==> config.mk <==
export PLATFORM = ihp-sg13g2
export DESIGN_NAME = display_scoreboard
export DESIGN_NICKNAME = d
export VERILOG_FILES = /design/src/rtl/display_scoreboard.sv
export SDC_FILE = /design/constraint.sdc
export NUM_CORES = 1
export LEC_CHECK = 0
export BUFFER_PORTS_ARGS = -buffer_cell sg13g2_buf_2
export CELL_PAD_IN_SITES_DETAIL_PLACEMENT = 1
export CELL_PAD_IN_SITES_GLOBAL_PLACEMENT = 1
export CORE_MARGIN = 20
export CORE_UTILIZATION = 35
export DETAILED_ROUTE_END_ITERATION = 8
export GPL_TIMING_DRIVEN = 0
export PLACE_DENSITY = 0.74
export RECOVER_POWER = 100
export SKIP_LAST_GASP = 1
export SLEW_MARGIN = 20
export SYNTH_ARGS = -nofsm -noshare
export SYNTH_HDL_FRONTEND = slang
export SYNTH_SLANG_ARGS = --single-unit
==> constraint.sdc <==
create_clock -name VGA_CLK -period 1.15 [get_ports VGA_CLK]
set_clock_uncertainty 0.2 [all_clocks]
set_input_delay 0.0575 -clock VGA_CLK [delete_from_list [all_inputs] [get_ports VGA_CLK]]
set_output_delay 0.0575 -clock VGA_CLK [all_outputs]
set_load 0.05 [all_outputs]
==> src/rtl/display_scoreboard.sv <==
// Two seven-segment score digits for a 160x120 VGA raster. Scores are latched at
// frame start so a digit never changes mid-frame; outputs lag the pixel by one clock.
module display_scoreboard #(
    parameter int unsigned PLAYER_X0    = 60,
    parameter int unsigned AI_X0        = 88,
    parameter int unsigned DIGIT_Y0     = 4,
    parameter logic [2:0]  PLAYER_COLOR = 3'b010,
    parameter logic [2:0]  AI_COLOR     = 3'b100
) (
    input  logic       VGA_CLK,
    input  logic       resetn,
    input  logic [7:0] xvga,
    input  logic [6:0] yvga,
    input  logic [3:0] player_score,
    input  logic [3:0] ai_score,
    output logic       display_player,
    output logic       display_ai,
    output logic [2:0] player_color,
    output logic [2:0] ai_color
);

    localparam int unsigned CELL_W = 12;
    localparam int unsigned CELL_H = 20;
    localparam int unsigned FRAME_W = 160;
    localparam int unsigned FRAME_H = 120;

    // Bounds are held one bit wider than the pixel counters so X0+12 cannot wrap.
    localparam logic [8:0] PX_LO = 9'(PLAYER_X0);
    localparam logic [8:0] PX_HI = 9'(PLAYER_X0 + CELL_W);
    localparam logic [8:0] AX_LO = 9'(AI_X0);
    localparam logic [8:0] AX_HI = 9'(AI_X0 + CELL_W);
    localparam logic [7:0] Y_LO  = 8'(DIGIT_Y0);
    localparam logic [7:0] Y_HI  = 8'(DIGIT_Y0 + CELL_H);

    logic [3:0] player_q;
    logic [3:0] ai_q;

    logic [8:0] x_c;
    logic [7:0] y_c;
    logic       in_frame_c;
    logic       y_in_c;
    logic       p_in_c;
    logic       a_in_c;
    logic [4:0] ly_c;
    logic [3:0] plx_c;
    logic [3:0] alx_c;
    logic       hit_p_c;
    logic       hit_a_c;
    logic       frame_start_c;

    // Segment membership of a local cell coordinate for a given digit value.
    function automatic logic seg_hit(input logic [3:0] lx, input logic [4:0] ly,
                                     input logic [3:0] digit);
        logic [6:0] segs;  // {a,b,c,d,e,f,g}
        logic       left;
        logic       right;
        logic       upper;
        case (digit)
            4'd0:    segs = 7'b1111110;
            4'd1:    segs = 7'b0110000;
            4'd2:    segs = 7'b1101101;
            4'd3:    segs = 7'b1111001;
            4'd4:    segs = 7'b0110011;
            4'd5:    segs = 7'b1011011;
            4'd6:    segs = 7'b1011111;
            4'd7:    segs = 7'b1110000;
            4'd8:    segs = 7'b1111111;
            4'd9:    segs = 7'b1111011;
            default: segs = 7'b0000000;
        endcase
        left  = (lx <= 4'd1);
        right = (lx >= 4'd10);
        upper = (ly <= 5'd9);
        seg_hit = (segs[6] && ly <= 5'd1)
               || (segs[5] && right && upper)
               || (segs[4] && right && !upper)
               || (segs[3] && ly >= 5'd18)
               || (segs[2] && left && !upper)
               || (segs[1] && left && upper)
               || (segs[0] && (ly == 5'd9 || ly == 5'd10));
    endfunction

    // Bounds-gated local coordinates: subtraction only happens inside the cell.
    always_comb begin
        x_c           = {1'b0, xvga};
        y_c           = {1'b0, yvga};
        in_frame_c    = (x_c < 9'(FRAME_W)) && (y_c < 8'(FRAME_H));
        y_in_c        = (y_c >= Y_LO) && (y_c < Y_HI);
        p_in_c        = in_frame_c && y_in_c && (x_c >= PX_LO) && (x_c < PX_HI);
        a_in_c        = in_frame_c && y_in_c && (x_c >= AX_LO) && (x_c < AX_HI);
        ly_c          = y_in_c ? 5'(y_c - Y_LO) : 5'd0;
        plx_c         = p_in_c ? 4'(x_c - PX_LO) : 4'd0;
        alx_c         = a_in_c ? 4'(x_c - AX_LO) : 4'd0;
        hit_p_c       = p_in_c && seg_hit(plx_c, ly_c, player_q);
        hit_a_c       = a_in_c && seg_hit(alx_c, ly_c, ai_q);
        frame_start_c = (xvga == 8'd0) && (yvga == 7'd0);
    end

    always_ff @(posedge VGA_CLK or negedge resetn) begin
        if (!resetn) begin
            player_q       <= 4'd0;
            ai_q           <= 4'd0;
            display_player <= 1'b0;
            display_ai     <= 1'b0;
            player_color   <= 3'b000;
            ai_color       <= 3'b000;
        end else begin
            if (frame_start_c) begin
                player_q <= player_score;
                ai_q     <= ai_score;
            end
            display_player <= hit_p_c;
            display_ai     <= hit_a_c;
            player_color   <= hit_p_c ? PLAYER_COLOR : 3'b000;
            ai_color       <= hit_a_c ? AI_COLOR : 3'b000;
        end
    end

endmodule

==> impl_summary.md, run 1 <==
Outcome
The flow ran to the end, but the final reports show violations. The final reports fail on negative hold slack, negative setup slack.

Synthesis
The commonest register cell after synthesis is sg13g2_dfrbpq_1. The area of the mapped netlist is 1710 sq um. For this run, the number of Yosys warnings is 1. Summed over all instances, the cell type with the most area after synthesis is sg13g2_dfrbpq_1. After synthesis the netlist holds a flip-flop and latch count of 10.

The number of cells produced by synthesis is about 130. In this run, distinct cell masters in the synthesized netlist total 33. By instance count, the leading cell after synthesis is sg13g2_o21ai_1.

Of the post-synthesis cell area, the dominant cell type holds 28.6%. In the post-synthesis netlist, the biggest area contributors are sg13g2_dfrbpq_1 (29%), sg13g2_o21ai_1 (7.9%), sg13g2_nor3_1 (6.3%). The mean instance size in the synthesized netlist is 12.8 sq um. After synthesis, the most frequently instantiated cells are sg13g2_o21ai_1 (15), sg13g2_nor3_1 (12), sg13g2_nand2_1 (11), sg13g2_dfrbpq_1 (10), sg13g2_nor2_1 (9).

Summing the sequential cell areas from Yosys gives 28.6% of the chip area.

Drt
After detailed routing, the number of remaining DRC violations is 0. After detailed routing, the average wire length per cell comes to 24.9 microns. The number of nets with antenna violations after routing is 0. The overall via count from detail_route is 1,120. After detailed routing, the total wire length is roughly 4800 microns. The detail-routed via count per cell is 5.86. After the first detailed-routing iteration, the DRC count stood at 77. For this run, the detailed router's first-pass iteration total came to 4.

Run
The number of max-capacitance violations reported is 0.

Power and ir drop
Dividing total power by cell area gives a power density of 302 nW/um^2. The maximum resistive drop on vdd is 0.788 mV. Total power for the finished layout comes to 0.000753 W. The leakage power of the design is between 100 and 150 nW.

Critical path
The cell depth of the worst flop-to-flop path is 7. STA classifies the critical path startpoint as a register. The highest cell delay on the worst timing path is 0.20 ns. The kind of critical path is register to register. The family with the most delay on the worst path is compound AO/OA/AOI/OAI gates. Data on the critical path is required at its endpoint by between 0.9 and 1 ns. The data arrival time of the critical path is 1.04 ns. Traced cell by cell, the critical path runs through buf_8 -> nor2b_1 -> a221oi_1 -> o21ai_1 -> nor3_2 -> o21ai_1 -> a21oi_1. The most numerous cell type found on the critical path is sg13g2_o21ai_1. The number of cells on the critical path is 7. The largest fanout on the critical path is 4.

The worst setup path is captured at a register. The buffer and inverter count on the worst path is 1. The largest individual stage delay along the critical path comes from the cell sg13g2_dfrbpq_2.

GRT
The number of antenna violations at the first check in global routing came to 0. The maximum number of pins on one net before global-route repair is 9. After global routing the overflow that remains totals 0.

The via count of the first global-routing pass is roughly 1,100. The total global-route track usage is slightly above 5%. The first-pass GRT wire length is between 7000 and 8000 microns.

CTS
The number of buffers added by the clock tree synthesis step is 3. The CTS clock-pin slew for the worst setup and hold paths is 0.04 ns. No sink is reached through more buffers than the 2 on the longest clock path. The later-pin clock latency in the skew report is 0.17 ns. The tree built by TritonCTS fans out to 10 sinks. The TritonCTS clock tree is built.

The hold buffer count at CTS is 10. In this run the number of H-tree levels came out at 1. The cell chosen for the clock root is sg13g2_buf_4.

Die
The area inside the core boundary is 4470 sq um. The die is 110 microns wide. The die height is 110 microns.

The tapcell count is 0. The number of placement rows is 17. The die covers roughly 12,000 sq um.

For this configuration, the core starts out at a cell density of 38.3%. 33 I/O pins were placed.

Placed design
The last weighted congestion value of the routability-driven placer is 0.517. The final HPWL from detailed placement is approximately 3600 microns. Input and output buffers added on the ports amount to 28. Once placement completed, the tool counted placed cells totaling 173. At the placement stage, the worst setup path has a slack of -0.333 ns.

Hold path
The number of cells traversed by the worst hold path is 4. The classification of the worst-slack hold path is primary input to register.

STA
Setup violations remaining at the end of the flow were counted as 2. The highest clock rate is 0.840 GHz. Setup repair after global routing could not meet its margin everywhere. The number of max-fanout violations in the final report is 0. At the pin with the least slew margin, the transition time is 0.243 ns. The share of the cycle needed by the critical path after routing is 104%. Measured against its own limit, the worst slew margin works out to 90.3%. The max-slew violation total from the final report is 0. The worst setup margin is -0.0408 ns. The number of hold violations in the final report was 1. The routed design could run at a clock period as short as 1.19 ns. Across all hold checks on the routed design, the worst slack comes to -0.0831 ns.

Cells and area
The net count reported at finish is roughly 220. Relative to the synthesized area, the layout overhead comes to 45.3%. The final standard cell count with taps included and fillers excluded is 191. The share of layout cells above drive strength 1 is 28.3%. The total inserted antenna cells is 0.
==> cell type report <==
| cell class | instances | area, sq um |
|---|---|---|
| timing repair buffer | 57 | 700 |
| tie | 4 | 29.0 |
| sequential | 10 | 499 |
| multi-input combinational | 102 | 1100 |
| inverter | 8 | 50.8 |
| clock buffer | 3 | 43.5 |
| buffer | 7 | 67.1 |
| fill | 337 | 1980 |
==> stage by stage <==
stage	util (%)	area (sq um)	hold WS (ns)	TNS, ns
CTS	52.3	2340	-0.0839	-0.114
global placement	44.5	1990	0.0198	-0.789
global route	55.7	2490	-0.0682	-0.271
finish	55.7	2490	-0.0831	-0.0414
floorplan	-	1740	-0.0505	0
detailed placement	45.8	2050	0.0270	-2.01
==> logic make-up (layout without fill, tap and decap cells) <==
group | count (synthesis) | after routing | share of synthesized area, %
AO/OA/AOI/OAI | 32 | 32 | 19.3
XOR/XNOR | 5 | 5 | 4.23
buffers and inverters | 21 | 75 | 9.74
flip-flops | 10 | 10 | 28.6
multiplexers | 4 | 4 | 4.23
other | 1 | 4 | 0.423
AND/OR/NAND/NOR | 61 | 61 | 33.5
==> final timing paths <==
path                                   endpoint  slack [ns]    start
worst max-delay path                ai_color[2]       -0.04  ai_q[1]
max in group asynchronous       player_color[1]        0.17   resetn
worst max register to register      ai_color[2]       -0.04  ai_q[1]
worst min-delay path                ai_color[2]       -0.08  xvga[7]
min in group asynchronous           player_q[2]        0.27   resetn
worst min register to register          ai_q[0]        0.14  ai_q[0]
==> what timing repair did <==
action                                 in CTS  in global routing
gates cloned                                0                  0
pin swaps                                  10                 11
setup endpoints to repair                   7                  7
setup buffers                               4                  7
endpoints found under the hold margin      11                  1
gates resized for setup                    19                 18
==> worst reg2reg max path, stage delays in order, from the launching register on <==
cell	delay, ns
sg13g2_dfrbpq_2	0.20
sg13g2_buf_8	0.08
sg13g2_nor2b_1	0.12
sg13g2_a221oi_1	0.09
sg13g2_o21ai_1	0.13
sg13g2_nor3_2	0.06
sg13g2_o21ai_1	0.10
sg13g2_a21oi_1	0.08
==> power by group <==
group | internal (W) | switching [W]
Combinational | 0.0000651 | 0.0000686
Sequential | 0.000452 | 0.000000523
Clock | 0.0000956 | 0.0000714
==> routing by layer <==
metal   GRT usage, %  routed length [microns]  up-vias
Metal3          7.95                     2020        8
Metal5             0                        0        -
Metal4             0                       21        0
Metal1             -                        -      587
Metal2          13.5                     2710      525
==> layout by cell type, fill, tap and decap left out <==
cell type	synthesis	routed
sg13g2_and2_1	2	2
sg13g2_nand3_1	3	3
sg13g2_inv_4	0	1
sg13g2_buf_2	3	24
sg13g2_xor2_1	1	1
sg13g2_nor2_1	9	9
sg13g2_inv_1	8	6
sg13g2_nor4_2	0	2
sg13g2_and3_1	2	2
sg13g2_buf_8	1	8
sg13g2_or4_1	2	2
sg13g2_nor3_1	12	8
sg13g2_nor2_2	1	1
sg13g2_nand4_1	1	1
sg13g2_inv_2	0	1
sg13g2_nand3b_1	2	2
sg13g2_a22oi_1	3	3
sg13g2_mux2_1	4	4
sg13g2_dlygate4sd3_1	0	10
sg13g2_or3_1	1	1
sg13g2_or3_2	1	1
sg13g2_buf_1	8	21
sg13g2_a221oi_1	5	5
sg13g2_dfrbpq_1	10	5
sg13g2_a21oi_1	7	7
sg13g2_xnor2_1	4	4
sg13g2_o21ai_1	15	15
sg13g2_buf_4	1	3
sg13g2_buf_16	0	1
sg13g2_nand2b_1	3	3
sg13g2_nor2b_1	5	5
sg13g2_nor3_2	2	6
sg13g2_or2_2	1	1
sg13g2_nand2_1	11	11
sg13g2_a21o_1	2	2
sg13g2_dfrbpq_2	0	5
sg13g2_or2_1	1	1
sg13g2_tielo	1	4
==> sequential cells by signal, summed over array words and instances, names as in the netlist <==
register,count
ai_color,1
player_q,4
ai_q,4
player_color,1
Note: power is estimated with default switching activity, not from simulation.
==> inputs of run 2 (changes only) <==
--- a/config.mk
+++ b/config.mk
@@ -8,7 +8,6 @@
 export BUFFER_PORTS_ARGS = -buffer_cell sg13g2_buf_2
 export CELL_PAD_IN_SITES_DETAIL_PLACEMENT = 1
 export CELL_PAD_IN_SITES_GLOBAL_PLACEMENT = 1
-export CORE_MARGIN = 20
 export CORE_UTILIZATION = 35
 export DETAILED_ROUTE_END_ITERATION = 8
 export GPL_TIMING_DRIVEN = 0
==> constraint.sdc (replaced) <==
create_clock -name VGA_CLK -period 1 [get_ports VGA_CLK]
set_clock_uncertainty 0.2 [all_clocks]
set_input_delay 0.05 -clock VGA_CLK [delete_from_list [all_inputs] [get_ports VGA_CLK]]
set_output_delay 0.05 -clock VGA_CLK [all_outputs]
set_load 0.05 [all_outputs]
==> impl_summary.md, run 2 (synthesis gave the netlist of run 1 again) <==
Critical path
The type of element capturing the critical path was a register (unchanged). The largest fanout on the critical path came to 8 (was 4). The kind of critical path is register to register (unchanged).

The launching element type of the critical path is a register (unchanged). The critical path data required time is 0.84 ns (was 0.99 ns). The data arrival time of the critical path came to 1.04 ns (about the same).

Drt
The routed length on Metal4 came to 167 microns (was 21 microns). The routed length on Metal3 is 2060 microns (was 2020 microns). The average wire length per cell after detail routing is 24.7 microns (was 24.9 microns). The overall via count from detail_route is 1,195 (was 1,120).

The routed wire length is 5040 microns (was 4760 microns). The number of nets with antenna violations after routing came to 0 (unchanged). The top metal layer carrying routed signals is Metal4 (unchanged). The detail-routed via count per cell came to 5.86 (about the same).

The number of detailed-route iterations in the first pass is 4 (unchanged). The number of design-rule violations left by the first detailed-router iteration is 81 (was 77). The wire length on Metal2 is 2820 microns (was 2710 microns).

The residual DRC count was 0 (unchanged).

STA
The highest clock rate was 0.832 GHz (was 0.840 GHz). The worst setup margin is -0.202 ns (was -0.0408 ns). The share of the cycle needed by the critical path after routing was 120% (was 104%).

The number of hold violations in the final report came to 1 (unchanged). The worst relative slew slack is 90.5% (was 90.3%). The minimum clock period came to 1.20 ns (was 1.19 ns).

RSZ-0062 raised after global routing: yes (unchanged). The total of endpoints with negative setup slack in the final report was 10 (was 2). The max-slew violation total from the final report was 0 (unchanged). The worst-margin pin slew is 0.237 ns (was 0.243 ns).

The worst slack on hold paths is -0.0921 ns (was -0.0831 ns). The number of max-fanout violations in the final report is 0 (unchanged).

Power and ir drop
The ratio of total power to cell area is 334 nW/um^2 (was 302 nW/um^2). The fraction of power consumed by the clock network was 21.8% (was 22.2%). The internal power was 0.000720 W (was 0.000612 W). The leakage power of the design was 130 nW (was 120 nW). The switching component of the power was 0.000168 W (was 0.000141 W). The switching share of total power is 18.9% (was 18.7%). The maximum resistive drop on vdd came to 0.727 mV (was 0.788 mV). The part of the total power dissipated in sequential elements is 58.5% (was 60.1%). The combinational fraction of design power came to 19.6% (was 17.8%).

CTS
The maximum count of clock buffers along a single path was 2 (unchanged). The hold buffer count at CTS is 10 (unchanged). The CTS clock-pin slew for the worst setup and hold paths is 0.04 ns (about the same). The number of buffers added by the clock tree synthesis step is 3 (unchanged). The number of H-tree branching levels is 1 (unchanged). The TritonCTS clock tree is built (unchanged).

The total number of clock tree sinks is 10 (unchanged). The later-pin clock latency in the skew report is 0.17 ns (about the same). The cell chosen for the clock root is sg13g2_buf_4 (unchanged).

Die
The area inside the core boundary is 4740 sq um (was 4470 sq um). The die height is 105 microns (was 110 microns). The I/O pin count is 33 (unchanged).

The tapcell count is 0 (unchanged). The number of placement rows is 18 (was 17). The die area came to 11,000 sq um (was 12,100 sq um). The die width is 105 microns (was 110 microns). The initial cell density of the core is 36.2% (was 38.3%).

GRT
The maximum number of pins on one net before global-route repair is 9 (unchanged). The total global-route track usage came to 6.69% (was 5.18%). The via count of the first global-routing pass is 1,336 (was 1,142). The total overflow reported by the global router is 0 (unchanged). The first-pass GRT wire length is 8220 microns (was 7100 microns). The number of antenna violations at the first check in global routing was 0 (unchanged).

Cells and area
The area growth from synthesis to final layout is 55.1% (was 45.3%). The most common library cell in the layout ignoring fill and taps is sg13g2_buf_1 (was sg13g2_buf_2). The share of layout cells above drive strength 1 is 29.4% (was 28.3%). The total inserted antenna cells was 0 (unchanged). The final standard cell count with taps included and fillers excluded was 204 (was 191). The fill cell total of the finished layout is 338 (was 337). Regs by FF count: ai_q x4, player_q x4 (unchanged).

The net count reported at finish was 231 (was 218). Highest-count cells in the layout ignoring fill and taps: sg13g2_buf_1 (33), sg13g2_buf_2 (23), sg13g2_o21ai_1 (15) (was sg13g2_buf_2 (24), sg13g2_buf_1 (21), sg13g2_o21ai_1 (15)).

Hold path
The classification of the worst-slack hold path is primary input to register (unchanged).

Placed design
The final HPWL from detailed placement came to 3510 microns (was 3610 microns). The count of input and output buffers is 28 (unchanged). The last weighted congestion value of the routability-driven placer came to 0.495 (was 0.517).

The pre-CTS setup slack was -0.473 ns (was -0.333 ns). The count of placed standard cells including taps was 173 (unchanged).

Run
The number of max-capacitance violations reported is 0 (unchanged).

Outcome
Run status: complete, but fails checks (unchanged). Violated checks: negative hold slack, negative setup slack (unchanged).
## run 2: changes by cell type in the layout (fill, tap and decap cells not counted), sizes merged
| cell | before | now |
|---|---|---|
| buf | 57 | 70 |
## run 2: worst paths after layout
| check | from | end | slack [ns] | cells after the start |
|---|---|---|---|---|
| max | ai_q[2] | ai_color[2] | -0.20 | 7 |
| min | xvga[7] | ai_color[2] | -0.09 | 4 |
| max reg2reg | ai_q[2] | ai_color[2] | -0.20 | 7 |
| min reg2reg | player_q[0] | player_q[0] | 0.15 | 1 |
| max in group asynchronous | resetn | player_color[1] | 0.05 | 3 |
| min in group asynchronous | resetn | player_q[2] | 0.26 | 2 |
## run 2: timing repair
item,4_1_cts,5_1_grt
setup buffers,22,1
hold endpoints to repair,11,1
resized for setup,39,6
cloned,0,0
endpoints found under the setup margin,8,10
pin swaps,16,6
## run 2: stage by stage
stage               TNS, ns  area (sq um)  total power, W  hold WS [ns]  utilization (%)
finish               -0.568          2660        0.000889       -0.0921             56.2
CTS                  -0.515          2610        0.000882        -0.101             55.2
global route          -1.29          2660        0.000929       -0.0755             56.2
detailed placement    -3.45          2110        0.000646        0.0179             44.5
floorplan            -0.239          1790        0.000586       -0.0580                -
global placement      -2.17          2050        0.000642        0.0109             43.3
## run 2: routing by layer
| metal | track usage (%) | up-vias |
|---|---|---|
| Metal2 | 18.3 | 555 |
| Metal5 | 0 | - |
| Metal1 | - | 614 |
| Metal3 | 9.45 | 26 |
| Metal4 | 0.223 | 0 |
## run 2: power groups by stage
stage	Clock, W	Sequential, W	Combinational, W
after floorplan	0	0.000525	0.0000610
after global placement	0	0.000524	0.000118
after detailed placement	0	0.000524	0.000122
after CTS	0.000197	0.000520	0.000165
after global routing	0.000220	0.000520	0.000189
final	0.000194	0.000520	0.000174
## run 2: cell type report
| class | count | area (sq um) | area share (%) |
|---|---|---|---|
| repair buffers | 69 | 853 | 32.1 |
| flip-flops and latches | 10 | 499 | 18.8 |
| multi-input cells | 102 | 1120 | 42.0 |
| tie cells | 4 | 29.0 | 1.09 |
| inverters | 8 | 45.4 | 1.71 |
| plain buffers | 8 | 74.4 | 2.80 |
| clock buffers | 3 | 43.5 | 1.64 |
## run 2: worst max-delay path, cell delays in order, from the launching register on
cell and delay [ns]:
sg13g2_dfrbpq_2 0.20, sg13g2_buf_8 0.08, sg13g2_inv_2 0.04, sg13g2_a221oi_1 0.17, sg13g2_o21ai_1 0.11, sg13g2_nor3_2 0.11, sg13g2_o21ai_1 0.09, sg13g2_a21oi_1 0.08
